===== config.mk =====
export PLATFORM = asap7
export DESIGN_NAME = reg_port_arbiter
export DESIGN_NICKNAME = d
export VERILOG_FILES = /design/src/rtl/reg_port_arbiter.sv
export SDC_FILE = /design/constraint.sdc
export NUM_CORES = 1
export LEC_CHECK = 0
export ABC_AREA = 1
export BUFFER_PORTS_ARGS = -buffer_cell BUFx2_ASAP7_75t_R
export CORE_ASPECT_RATIO = 0.7
export CORE_MARGIN = 1
export CORE_UTILIZATION = 60
export CORNER = WC
export DETAILED_ROUTE_END_ITERATION = 10
export PLACE_DENSITY_LB_ADDON = 0.05
export SYNTH_ARGS = -nofsm -noshare
export SYNTH_HDL_FRONTEND = slang
export SYNTH_SLANG_ARGS = --single-unit

===== constraint.sdc =====
# times in ps, capacitances in fF
create_clock -name clk -period 1154 [get_ports clk]
set_clock_uncertainty 20 [all_clocks]
set_input_delay 57.7 -clock clk [delete_from_list [all_inputs] [get_ports clk]]
set_output_delay 57.7 -clock clk [all_outputs]
set_load 2 [all_outputs]

===== src/rtl/reg_port_arbiter.sv =====
// reg_port_arbiter: shares one register-file access port between two command sources.
// Each source owns a 1-deep slot. Full slots are granted round-robin, and only one register
// op is in flight at a time. Read data is routed back to the source that issued the read.
module reg_port_arbiter #(
    parameter int ADDR_W   = 8,
    parameter int DATA_W   = 32,
    parameter int READ_LAT = 1
) (
    input  logic              clk,
    input  logic              i_reset_n,
    input  logic              i_req0_w_en,
    input  logic [ADDR_W-1:0] i_req0_w_addr,
    input  logic [DATA_W-1:0] i_req0_w_data,
    input  logic              i_req0_r_en,
    input  logic [ADDR_W-1:0] i_req0_r_addr,
    input  logic              i_req1_w_en,
    input  logic [ADDR_W-1:0] i_req1_w_addr,
    input  logic [DATA_W-1:0] i_req1_w_data,
    input  logic              i_req1_r_en,
    input  logic [ADDR_W-1:0] i_req1_r_addr,
    output logic              o_req0_busy,
    output logic              o_req0_drop,
    output logic [DATA_W-1:0] o_req0_r_data,
    output logic              o_req0_r_dv,
    output logic              o_req1_busy,
    output logic              o_req1_drop,
    output logic [DATA_W-1:0] o_req1_r_data,
    output logic              o_req1_r_dv,
    output logic              o_reg_w_en,
    output logic [ADDR_W-1:0] o_reg_w_addr,
    output logic [DATA_W-1:0] o_reg_w_data,
    output logic              o_reg_r_en,
    output logic [ADDR_W-1:0] o_reg_r_addr,
    input  logic [DATA_W-1:0] i_reg_r_data
);

    typedef enum logic [1:0] {
        IDLE    = 2'd0,
        ISSUE   = 2'd1,
        WAIT_RD = 2'd2
    } state_t;

    state_t state;

    logic [1:0]        req_w;
    logic [1:0]        req_r;
    logic [ADDR_W-1:0] req_w_addr [2];
    logic [ADDR_W-1:0] req_r_addr [2];
    logic [DATA_W-1:0] req_w_data [2];

    logic [1:0]        slot_full;
    logic [1:0]        slot_is_wr;
    logic [ADDR_W-1:0] slot_addr [2];
    logic [DATA_W-1:0] slot_data [2];
    logic [1:0]        drop;

    logic [1:0]        r_dv;
    logic [DATA_W-1:0] r_data [2];

    logic              cur_sel;
    logic              cur_is_wr;
    logic              last_sel;
    logic [2:0]        lat_cnt;

    logic [1:0]        release_slot;
    logic              grant_valid;
    logic              grant_sel;

    assign req_w         = {i_req1_w_en, i_req0_w_en};
    assign req_r         = {i_req1_r_en, i_req0_r_en};
    assign req_w_addr[0] = i_req0_w_addr;
    assign req_w_addr[1] = i_req1_w_addr;
    assign req_r_addr[0] = i_req0_r_addr;
    assign req_r_addr[1] = i_req1_r_addr;
    assign req_w_data[0] = i_req0_w_data;
    assign req_w_data[1] = i_req1_w_data;

    // A slot frees when its write leaves ISSUE, or when its read data is being sampled.
    always_comb begin
        release_slot = 2'b00;
        if ((state == ISSUE && cur_is_wr) || (state == WAIT_RD && lat_cnt == 3'd1)) begin
            release_slot[cur_sel] = 1'b1;
        end
    end

    // Round-robin choice: the only full slot, or the one not served last when both are full.
    always_comb begin
        grant_valid = (state == IDLE) && (|slot_full);
        if (&slot_full) begin
            grant_sel = ~last_sel;
        end else begin
            grant_sel = slot_full[1];
        end
    end

    // Slot capture/release and drop reporting. A releasing slot still counts as busy for new pulses.
    always_ff @(posedge clk or negedge i_reset_n) begin
        if (!i_reset_n) begin
            slot_full  <= '0;
            slot_is_wr <= '0;
            drop       <= '0;
            for (int n = 0; n < 2; n++) begin
                slot_addr[n] <= '0;
                slot_data[n] <= '0;
            end
        end else begin
            for (int n = 0; n < 2; n++) begin
                drop[n] <= (slot_full[n] && (req_w[n] || req_r[n])) ||
                           (!slot_full[n] && req_w[n] && req_r[n]);
                if (release_slot[n]) begin
                    slot_full[n] <= 1'b0;
                end else if (!slot_full[n] && (req_w[n] || req_r[n])) begin
                    slot_full[n]  <= 1'b1;
                    slot_is_wr[n] <= req_w[n];
                    slot_addr[n]  <= req_w[n] ? req_w_addr[n] : req_r_addr[n];
                    slot_data[n]  <= req_w_data[n];
                end
            end
        end
    end

    // Port FSM: grant in IDLE with the strobe registered at that edge, then finish the op.
    always_ff @(posedge clk or negedge i_reset_n) begin
        if (!i_reset_n) begin
            state        <= IDLE;
            cur_sel      <= 1'b0;
            cur_is_wr    <= 1'b0;
            last_sel     <= 1'b1;
            lat_cnt      <= '0;
            o_reg_w_en   <= 1'b0;
            o_reg_w_addr <= '0;
            o_reg_w_data <= '0;
            o_reg_r_en   <= 1'b0;
            o_reg_r_addr <= '0;
            r_dv         <= '0;
            r_data[0]    <= '0;
            r_data[1]    <= '0;
        end else begin
            o_reg_w_en <= 1'b0;
            o_reg_r_en <= 1'b0;
            r_dv       <= '0;
            case (state)
                IDLE: begin
                    if (grant_valid) begin
                        cur_sel   <= grant_sel;
                        last_sel  <= grant_sel;
                        cur_is_wr <= slot_is_wr[grant_sel];
                        if (slot_is_wr[grant_sel]) begin
                            o_reg_w_en   <= 1'b1;
                            o_reg_w_addr <= slot_addr[grant_sel];
                            o_reg_w_data <= slot_data[grant_sel];
                        end else begin
                            o_reg_r_en   <= 1'b1;
                            o_reg_r_addr <= slot_addr[grant_sel];
                        end
                        state <= ISSUE;
                    end
                end
                ISSUE: begin
                    if (cur_is_wr) begin
                        state <= IDLE;
                    end else begin
                        lat_cnt <= 3'(READ_LAT);
                        state   <= WAIT_RD;
                    end
                end
                WAIT_RD: begin
                    if (lat_cnt == 3'd1) begin
                        r_data[cur_sel] <= i_reg_r_data;
                        r_dv[cur_sel]   <= 1'b1;
                        state           <= IDLE;
                    end else begin
                        lat_cnt <= lat_cnt - 3'd1;
                    end
                end
                default: state <= IDLE;
            endcase
        end
    end

    assign o_req0_busy   = slot_full[0];
    assign o_req1_busy   = slot_full[1];
    assign o_req0_drop   = drop[0];
    assign o_req1_drop   = drop[1];
    assign o_req0_r_dv   = r_dv[0];
    assign o_req1_r_dv   = r_dv[1];
    assign o_req0_r_data = r_data[0];
    assign o_req1_r_data = r_data[1];

endmodule


==> results.txt, run 1 <==
For this run the aggregate overflow at the end of global routing stands at 0. The number of pins with negative max-slew slack in the final report came out at 0. TritonCTS built the clock tree. The worst min-delay path class is input pin to flip-flop. Setup violations remaining at the end of the flow were counted as 0.

The tools report the overall via count from detail_route as 14000. From left edge to right edge, the die measures 21.7 um. The largest single stage delay on the critical path is 141 ps. The routed design has 4.21 mm of wire.

By startpoint and endpoint, the worst setup path is classified as flip-flop to flip-flop. After detailed routing, the average wire length per cell comes to 1.96 um. The combinational family with the most area after synthesis is simple AND/OR/NAND/NOR gates.

The largest individual stage delay along the critical path comes from the cell BUFx2. The count of buffers added on input and output ports is 253. No sink is reached through more buffers than the 3 on the longest clock path. Subtracting the final worst setup slack from the clock period gives 705 ps.

Counting distinct cell types in the post-synthesis netlist gives 24. The run gives 13100 as the via count of the first global-routing pass. The Yosys warning count was 1. The CTS sink count is 210.

The share of synthesized area occupied by flip-flops and latches was 48.8%; the timing-limited maximum frequency was 1420 MHz. The worst path buffer plus inverter count works out to 2. The power density of the placed cells is 4530 nW/um2. Summed over its instances, the top area cell type makes up 48.8% of the synthesized netlist area. The average instance area after synthesis was 0.135 um2; the setup slack of the critical path after layout was 449 ps.

The cell family contributing the most delay on the critical path is simple AND/OR/NAND/NOR gates. The logs give 254 for the number of top-level pins and 265 um2 for the area of the core region. The post-synthesis share of cell area spent on full adders, half adders and majority gates works out to 0.161%.

In this run, the number of DRC markers left after iteration 0 of detailed routing was 281. The area fraction in compound gates after synthesis was 18.7%; the number of buffers inserted during clock tree synthesis was 25. The ratio of routed vias to standard cells was 6.49. The library cell appearing most often on the critical path is NAND2x2.

The net count of the finished layout is 2169. In the routed design, unresolved DRC markers number 0. The total count of hold-check failures in the final report was 0.

The initialized floorplan defines 50 standard-cell rows. Compared with the post-synthesis result, the final layout area differs by 37.8%. Overall power consumption after layout is estimated at 1.02 mW.

The logs give 1 for the count of H-tree levels built during CTS and 1712 for the cell total after placement. The slew at the pin closest to its max-slew limit works out to 277 ps. The run gives 2050 nW as the standby leakage power. The root buffer cell is BUFx4. The xor and xnor fraction of the mapped netlist area came out at 0.0983%. Once layout is complete, the utilization of the core stands at 84.7%.

Final hold analysis gives a worst-case slack of 4.96 ps. Once the floorplan was initialized, standard cells occupied 61.5% of the core. In the final timing run, aggregate negative setup slack is 0 ps. Sorting the synthesized cells by area gives the leading types as DFFASRHQNx1 (49%), NAND2x1 (16%), OAI21x1 (14%).

The flow ran to the end, and the final reports show no timing, DRC or antenna violations. The HPWL reported at the end of detailed placement is 2.49 mm, and the post-route antenna net violation count is 0. Once layout is complete, the cells apart from fillers number 2153.

The largest net degree at the start of global routing came out at 84. After routing the design area is 225 um2. STA classifies the critical path endpoint as a flip-flop. At the worst endpoint, the required time is 1235 ps. Of all nets on the critical path, the largest fanout is 83. Clock-pin slew was measured on the worst setup and hold paths at 23 ps. Of the available clock period, the critical path in the final layout requires 61.1%.

The post-synthesis simple-gate area fraction is 21.6%. Setup repair after global routing left no endpoint under its margin. Max-cap violations in this run came to 0. The ratio of cells with drive above 1 in the final layout came out at 38.0%. The die is 15.8 um tall.

Traced cell by cell, the critical path runs through NOR2x2 > NOR2x1 > BUFx6f > NAND2x2 > NAND2x2 > BUFx2 > OAI21x1 > NAND2x1. The relative max-transition margin was 13.4%. Across every metal layer, demand over resource in global routing totals 14.6%. The full die area is 343 um2.

Before CTS, the worst setup slack after placement is 455 ps. For the worst-skew pair later-pin latency, the log shows 141 ps. Combined area of all synthesized cells: 163 um2. The largest area contributor in the netlist was DFFASRHQNx1. The repair_antennas step left the layout with diodes totalling 0. Routability-driven placement finished with a final weighted congestion of 0.560.

The logs give 449 ps for the worst reg-to-reg setup slack and 6.53 mm for the wire length of the first global-routing pass. Once placement finished, the instance area stood at 189 um2. The first detailed-routing pass ran for 4 iterations. The data arrival time of the critical path was 786 ps; the maximum VDD drop was 2.51 mV. STA classifies the critical path startpoint as a flip-flop. The total of flip-flops plus latches after synthesis came out at 210. Synthesis handed over a netlist of 1207 instances.
-- power by group --
| group | total, mW | internal, mW | switching, mW |
|---|---|---|---|
| combinational | 0.542 | 0.218 | 0.322 |
| clock | 0.145 | 0.0852 | 0.0594 |
| sequential | 0.332 | 0.282 | 0.0489 |
-- final cells by class --
cell class / count / area, um2
Sequential cell: 210 / 79.6
Multi-Input combinational cell: 675 / 66.3
Timing Repair Buffer: 666 / 49.1
Fill cell: 1113 / 40.6
Inverter: 247 / 10.9
Tie cell: 210 / 9.19
Clock buffer: 45 / 6.77
Tap cell: 100 / 2.92
-- cell families after synthesis --
family / Yosys count
xor+xnor: 1
simple gates: 400
flops: 210
compound gates: 272
other cells: 1
buf+inv: 321
fa+ha+maj: 2
-- cells in the mapped netlist --
cell type	count
BUFx2	48
INVx2	5
BUFx3	16
BUFx6f	9
OR2x2	1
OR3x1	67
TIEHIx1	1
NAND2x1	307
INVx1	242
NAND2x2	2
NOR2x2	1
AO21x1	21
OAI22x1	1
OAI21x1	202
MAJx2	2
AOI21x1	8
AND3x1	1
OA21x2	40
DFFASRHQNx1	210
XNOR2x2	1
BUFx4f	1
NAND3x1	2
AND2x2	16
NOR2x1	3
-- worst register-to-register path: cells and delay by family (launching register included) --
| kind | cells | stage delay [ps] |
|---|---|---|
| AOI/OAI and AO/OA | 1 | 51 |
| buffers and inverters | 2 | 226 |
| DFF | 1 | 125 |
| and+or+nand+nor | 5 | 243 |
-- routing by layer --
metal  global-route usage [%]  wire [um]  vias up
M1                          -          -     5106
M2                       33.4       1320     7416
M3                       31.0       2110     1255
M4                       3.76        603      206
M5                       3.13        183        0
M6                          0          0        0
M7                          0          0        -
-- layout by cell type (no fill, tap or decap), types with 16 or more instances in the layout --
cell / Yosys / layout
BUFx2: 48 / 662
NAND2x1: 307 / 307
INVx1: 242 / 241
DFFASRHQNx1: 210 / 210
TIEHIx1: 1 / 210
OAI21x1: 202 / 202
OR3x1: 67 / 67
OA21x2: 40 / 40
BUFx8: 0 / 34
AO21x1: 21 / 20
AND2x2: 16 / 16
-- sequential cells by signal, indices dropped and copies added, names as in the netlist, 3 cells and up --
name           count
lat_cnt            3
o_reg_r_addr       8
o_reg_w_addr       8
o_reg_w_data      32
o_req0_r_data     32
o_req1_r_data     32
slot_addr         16
slot_data         64
-- final timing paths --
path / from / end / cells past startpoint
min in group asynchronous: i_reset_n / slot_data[44] / 5
setup reg to reg: slot_full[0] / o_reg_w_data[9] / 8
hold / removal: i_req0_w_data[10] / slot_data[42] / 6
max in group asynchronous: i_reset_n / last_sel / 5
setup / recovery: slot_full[0] / o_reg_w_data[9] / 8
hold reg to reg: o_req0_r_data[26] / o_req0_r_data[26] / 1
-- timing repair --
| action | CTS | global route |
|---|---|---|
| endpoints found under the hold margin | 231 | 31 |
| setup endpoints to repair | 0 | 0 |
| hold buffers | 352 | 44 |
| setup buffers | 0 | 0 |
(Power assumes the default switching activity.)
==> inputs of run 2 (changes only) <==
CORE_UTILIZATION = 51   (was 60)
clock period = 638 ps   (was 1154 ps; I/O delays follow)
==> run 2 against run 1 <==
Against the previous run:
- count of clock-buffer cells in the layout is 27 lower
- sequential cell count did not move
- core utilization is 14 points lower
- critical endpoint is now slot_data[44]
==> results.txt, run 2 (synthesis results as in run 1) <==
The flow ran to the end, and the final reports show no timing, DRC or antenna violations. TritonCTS built the clock tree. In this run the core area contains 55 standard-cell rows. The run gives 79.6 um2 as the area occupied by registers.

The number of flip-flops in the largest register came out at 64. Counting the fill cells in the layout gives 1708. The destination of the worst hold path was o_req1_r_data[27].

In the final layout, the multi-input gates occupy 66.3 um2. The run gives 18.6% as the relative max-transition margin. After clock tree synthesis, the clock-pin slew on the worst setup and hold paths is 29 ps. The run gives 1.82 mW as the post-route total power. For this design, the CTS-stage hold fixing added 350 buffers. Dividing the final minimum period by the clock period gives 86.1%. Across all register-to-register paths, the minimum setup slack is 89 ps. The startpoint identified for the worst register-to-register timing path is state[1].

The run gives 0 as the total count of hold-check failures in the final report. Wires add up to 4.03 mm. The run gives 210 as the CTS sink count. At the pin with the least slew margin, the transition time is 261 ps.

The tools report the post-route antenna net violation count as 0. In the layout the commonest cells are BUFx2 (660), NAND2x1 (307), INVx1 (241), DFFASRHQNx1 (210), TIEHIx1 (210). The power share of the sequential group was 32.9%. Per report_power, the clock group accounts for 13.1% of the total.

The area of the core region came out at 317 um2. The worst setup path is launched from a flip-flop. The run gives 254 as the number of top-level pins. The overall track demand over capacity in global routing came out at 12.1%. The total setup violations reported at the end of the flow came out at 0. Clock tree synthesis selected as its root buffer the cell BUFx8. The run gives 4 as the first-pass detailed-route iteration total. The count of H-tree levels built during CTS came out at 1. Cells fill 71.0% of the core in the end. The worst hold path passes through 6 cells. For the worst flop-to-flop path, the logic depth is 9. The register name with the most flops is slot_data.

The tools report the reg-to-reg endpoint as slot_data[44]. The longest clock path from root to sink contains 3 buffers. The congestion estimate from routability-driven global placement came to 0.556. Entering global routing, the biggest net connects 75 pins. The first global-routing pass estimated 6.22 mm of wire.

For this run, the top clock speed supported by timing is 1820 MHz. The standby leakage power came out at 2060 nW. Once routing completed, OpenROAD measured the worst setup slack at 88.5 ps. The iteration-0 DRC count of the detailed router was 271.

The number of clock buffers added by TritonCTS is 14. The ratio of cells with drive above 1 in the final layout is 37.6%, and the die width is 23.4 um. For the data arrival time of the critical path, the log shows 610 ps.

The worst hold path belongs to the class input pin to flip-flop. In the routed layout, each cell is associated on average with a via count of 6.26. From bottom edge to top edge, the die measures 17.0 um. In this run the most critical hold path is launched from i_reg_r_data[27]. The logs give 1.04 mW for the design internal power and 0 for the antenna diode instance count. Once detailed placement completed, the half-perimeter wirelength came to 2.52 mm. The critical path class was flip-flop to flip-flop. The per-cell routed wire length works out to 1.87 um. The number of standard cells in the layout, taps in and fillers out came out at 2150. Across the VDD grid, the largest voltage drop is 4.27 mV. The tools report the total M4 wirelength after detailed routing as 424 um.

The area of all placed cells without fillers is 225 um2, and the final setup TNS is 0 ps. Global routing finished with a remaining overflow of 0. The logs give 0 for the number of pins with negative max-slew slack in the final report and 699 ps for the endpoint required time on the critical path.

Of the total power, combinational logic draws 54.0%. For this run, design rule violations remaining after detail routing come to 0. The layout-stage area growth over the synthesis result was 37.8%. The placed cell area came out at 190 um2.

For this design the total switching power over the nets is 0.775 mW. For this design the ratio of total power to cell area is 8100 nW/um2. In this run the tool buffered the top-level ports with 253 buffer cells. For this configuration, the core starts out at a cell density of 51.5%. After layout, the minimum clock period comes to 549 ps. The M2 layer wirelength in the final routing came out at 1.45 mm. Hold is met by 0.749 ps. Leaving out fill and tap cells, the most frequent cell in the layout is BUFx2. Before CTS, the worst setup slack after placement is 104 ps.

For the number of buffers added for setup after CTS, the log shows 0. The net count of the finished layout is 2168. The worst-skew pair later-pin latency was 121 ps.

The die covers 397 um2. For the total of max-cap violations, the log shows 0. Capturing element type of the critical path: a flip-flop. Of the total power, the share spent switching nets is 42.6%. The maximum fanout along the worst path is 41. Overall via count from detail_route: 13500. Setup repair after global routing left no endpoint under its margin.

The logs give 12400 for the via count of the first global-routing pass and 1.97 mm for the routed length on M3. The number of placed instances, taps included, is 1724.
## run 2: per-layer routing
metal | up-vias | share of wire (%) | global-route usage, %
M2 | 7288 | 36 | 29.1
M6 | 0 | 0 | 0
M1 | 5092 | - | -
M3 | 874 | 49 | 24.3
M7 | - | 0 | 0
M4 | 199 | 11 | 2.77
M5 | 0 | 4.7 | 3.13
## run 2: worst max path at each step
stage                            start               to
after CTS                 slot_full[0]  o_reg_w_addr[2]
after global routing          state[0]    slot_data[44]
after floorplan           slot_full[0]  o_reg_w_data[0]
after detailed placement  slot_full[0]  o_reg_r_addr[6]
after global placement    slot_full[0]  o_reg_r_addr[6]
final                         state[1]    slot_data[44]
## run 2: power by group through the flow
stage	clock (mW)	sequential (mW)	combinational (mW)
final	0.238	0.600	0.983
after global routing	0.248	0.608	1.04
after floorplan	0	0.588	0.730
after global placement	0	0.604	0.881
after detailed placement	0	0.605	0.887
after CTS	0.239	0.600	0.975
## run 2: critical path, stage by stage, from the launching register on
cell	delay (ps)
DFFASRHQNx1	118
NOR2x1	52
INVx2	39
OAI21x1	27
AOI21x1	22
BUFx5	95
NAND2x1	30
BUFx2	40
NAND2x1	16
BUFx2	30
## run 2: final cells by class
class	count	area share [%]
flip-flops and latches	210	35.4
multi-input cells	675	29.5
repair buffers	676	22.3
inverters	247	4.85
tie cells	210	4.09
clock buffers	18	2.13
well taps	110	1.43
clock inverters	4	0.272
==> inputs of run 3 (changes only) <==
CELL_PAD_IN_SITES_DETAIL_PLACEMENT = 0   (was unset)
CELL_PAD_IN_SITES_GLOBAL_PLACEMENT = 1   (was unset)
CORE_UTILIZATION = 40   (was 51)
SETUP_SLACK_MARGIN = 2.0   (was unset)
==> run 3 against run 2 <==
Against the previous run:
- sequential power decreased by 0.8%
- worst hold slack improved by 1.7 ps
- largest power group unchanged
- critical path type unchanged
- register-to-register slack got worse by 39 ps
- global-route usage decreased by 2.1 points
- non-clock buffer count increased by 11
- final cell count increased by 1.2%
- via count decreased by 1.4%
- wire length increased by 1.3%
- largest cell class unchanged
- combinational power increased by 0.5%
- first-iteration DRC count decreased by 28%
- total power increased by 0.47%
- core utilization decreased by 15 points
==> results.txt, run 3 (synthesis results as in run 1) <==
The critical path class is flip-flop to flip-flop. The clock passes through at most 3 buffers. The via count of the first global-routing pass is 12500. The register with the most flip-flops in the layout has 64 of them. The area of the core region is 403 um2, and the die width is 26.1 um.

In the final layout, the share of cells above drive strength 1 is 38.0%. The biggest cell delay along the critical path was 114 ps. Across the VDD grid, the largest voltage drop is 4.17 mV. Leaving out fill and tap cells, the most frequent cell in the layout is BUFx2. The tools report the number of buffers added for setup after CTS as 0. The startpoint of the worst hold path was i_req1_w_data[24]. After routing the design area is 226 um2. The root buffer cell chosen for the clock tree is BUFx8. The floorplan has 62 rows. For the overall via count from detail_route, the log shows 13300. The net count of the finished layout is 2179. Global routing finished with a remaining overflow of 0. The CTS sink count was 210. For this run, global-route usage on M2 was measured as 24.0%. TritonCTS built the clock tree. After detailed routing, the average wire length per cell comes to 1.88 um. Setup violations remaining at the end of the flow were counted as 0.

Capturing element type of the critical path: a flip-flop. The tools report the relative max-transition margin as 20.3%. After clock tree synthesis, the clock-pin slew on the worst setup and hold paths is 23 ps. The total wirelength of the detailed-routed design is 4.08 mm.

The worst hold path terminates at slot_data[24]. The area used by multi-input combinational logic was 66.3 um2; the vertical die dimension was 18.9 um. The flow ran to the end, and the final reports show no timing, DRC or antenna violations. For this design the ratio of total power to cell area is 8090 nW/um2.

The logs give 0 for the total count of hold-check failures in the final report and 0 for the post-route antenna net violation count. The initial utilization of the core area, before any placement, comes to 40.5%. From synthesis to final layout, the design area changed by 38.6%.

Data on the critical path arrives at its endpoint at 654 ps. The run gives 704 ps as the endpoint required time on the critical path. The ratio of routed vias to standard cells works out to 6.09. The run gives 14 as the number of buffers inserted during clock tree synthesis. The maximum fanout along the worst path works out to 13. The register with the most flip-flops in the final layout is slot_data. The number of top-level pins is 254, and the worst reg-to-reg setup slack is 49 ps. In this run the most used layer during global routing was M2. HPWL reported at the end of detailed placement: 2.69 mm.

The worst setup path is launched from a flip-flop. The total of max-cap violations is 0. The worst min-delay path class was input pin to flip-flop. The congestion estimate from routability-driven global placement came to 0.546. The worst path meets setup with 49.4 ps of slack. The tools report the count of H-tree levels built during CTS as 1. First-pass detailed-route iteration total: 4. At the end of the flow the core is filled with cells to 56.1%. The routed length on M3 is 1.94 mm, and the slew at the pin closest to its max-slew limit is 255 ps.

The logs give 0 for the antenna diode instance count and 83 for the largest net degree at the start of global routing. Net switching is 42.3% of the power. At the later pin of the worst-skew pair, clock insertion delay measures 117 ps. The clock network accounts for 13.5% of the total power. During placement, the flow inserted port buffers numbering 253. The run gives 1700 MHz as the timing-limited maximum frequency. The cell at the slowest stage of the critical path was DFFASRHQNx1. The floorplan step defined a die boundary enclosing 494 um2. The M2 layer wirelength in the final routing is 1.62 mm.

After layout, the worst path uses 92.3% of the clock period. Iteration-0 DRC count of the detailed router: 196. In the global route stage, M3 resource usage came out at 19.6%. Sequential cells account for 32.5% of the total power. After detailed routing, the number of remaining DRC violations is 0.

In this design, the critical path's most frequently occurring cell is BUFx2. The worst path in the final design needs a cycle of 589 ps, including I/O delays and setup. In the global route stage, M4 resource usage came out at 2.83%. The design internal power was 1.05 mW; the total M4 wirelength after detailed routing was 344 um.

The endpoint identified for the worst register-to-register timing path is slot_data[44]. After detailed placement, the total cell area comes to 191 um2. The number of cells on the worst reg-to-reg path is 10. Timing analysis after detailed placement gives a worst setup slack of 99.6 ps. The start of the worst register-to-register path was state[0]. Setup repair after global routing left no endpoint under its margin. The count of fill cells added during filler insertion is 2389, and the combinational power share is 54.0%.

In the layout the commonest cells are BUFx2 (670), NAND2x1 (307), INVx1 (241), DFFASRHQNx1 (210), TIEHIx1 (210). For the number of hold buffers added after CTS, the log shows 355. The switching power is 0.774 mW. The signal on the critical path passes through INVx2 > NOR2x1 > INVx2 > OAI21x1 > AOI21x1 > BUFx2 > NAND2x1 > BUFx2 > NAND2x1 > BUFx2. The tools report the number of pins with negative max-slew slack in the final report as 0. The logs give 6.33 mm for the wire length of the first global-routing pass and 79.6 um2 for the area occupied by registers.

The overall track demand over capacity in global routing is 9.95%, and the standby leakage power is 2080 nW. The worst hold path was traced through 6 stages. Summed over all failing endpoints, the final setup total negative slack is 0 ps.
run 3: through the flow:
stage,power [mW],cells,hold WS [ps]
6_report,1.83,2176,2.45
5_1_grt,1.91,2176,0.343
4_1_cts,1.84,2124,-47.3
3_5_place_dp,1.50,1746,47.1
3_3_place_gp,1.50,1746,47.0
2_1_floorplan,1.32,1416,-30.9
run 3: metal layers:
layer	vias to the layer above	share of wire (%)
M2	7300	40
M3	646	48
M6	0	0
M7	-	0
M1	5115	-
M5	2	4.2
M4	199	8.4
run 3: worst max-delay path by stage:
stage	start	end	slack, ps	cells after the start
after floorplan	slot_full[0]	o_reg_w_data[0]	213	8
after global placement	state[0]	slot_data[46]	107	8
after detailed placement	state[0]	slot_data[53]	100	8
after CTS	state[0]	slot_data[49]	52	10
after global routing	state[0]	slot_data[46]	26	10
final	state[0]	slot_data[44]	49	10
run 3: worst max-delay path, delay by kind of cell (launching register included):
| family | cells | cell delay (ps) |
|---|---|---|
| buffers and inverters | 5 | 237 |
| flip-flops | 1 | 114 |
| AO/OA/AOI/OAI | 2 | 107 |
| AND/OR/NAND/NOR | 3 | 72 |
run 3: final cells by class:
type | instances | share of cell area [%]
clock inverter | 4 | 0.264
multi-input combinational | 675 | 29.3
sequential | 210 | 35.2
tie | 210 | 4.06
tap | 124 | 1.60
inverter | 247 | 4.82
clock buffer | 19 | 2.26
timing repair buffer | 687 | 22.5
run 3: power groups by stage:
stage / Clock [mW] / Combinational, mW / Sequential [mW]
6_report: 0.246 / 0.988 / 0.595
5_1_grt: 0.260 / 1.05 / 0.605
4_1_cts: 0.250 / 0.990 / 0.596
3_5_place_dp: 0 / 0.900 / 0.601
3_3_place_gp: 0 / 0.896 / 0.600
2_1_floorplan: 0 / 0.730 / 0.588
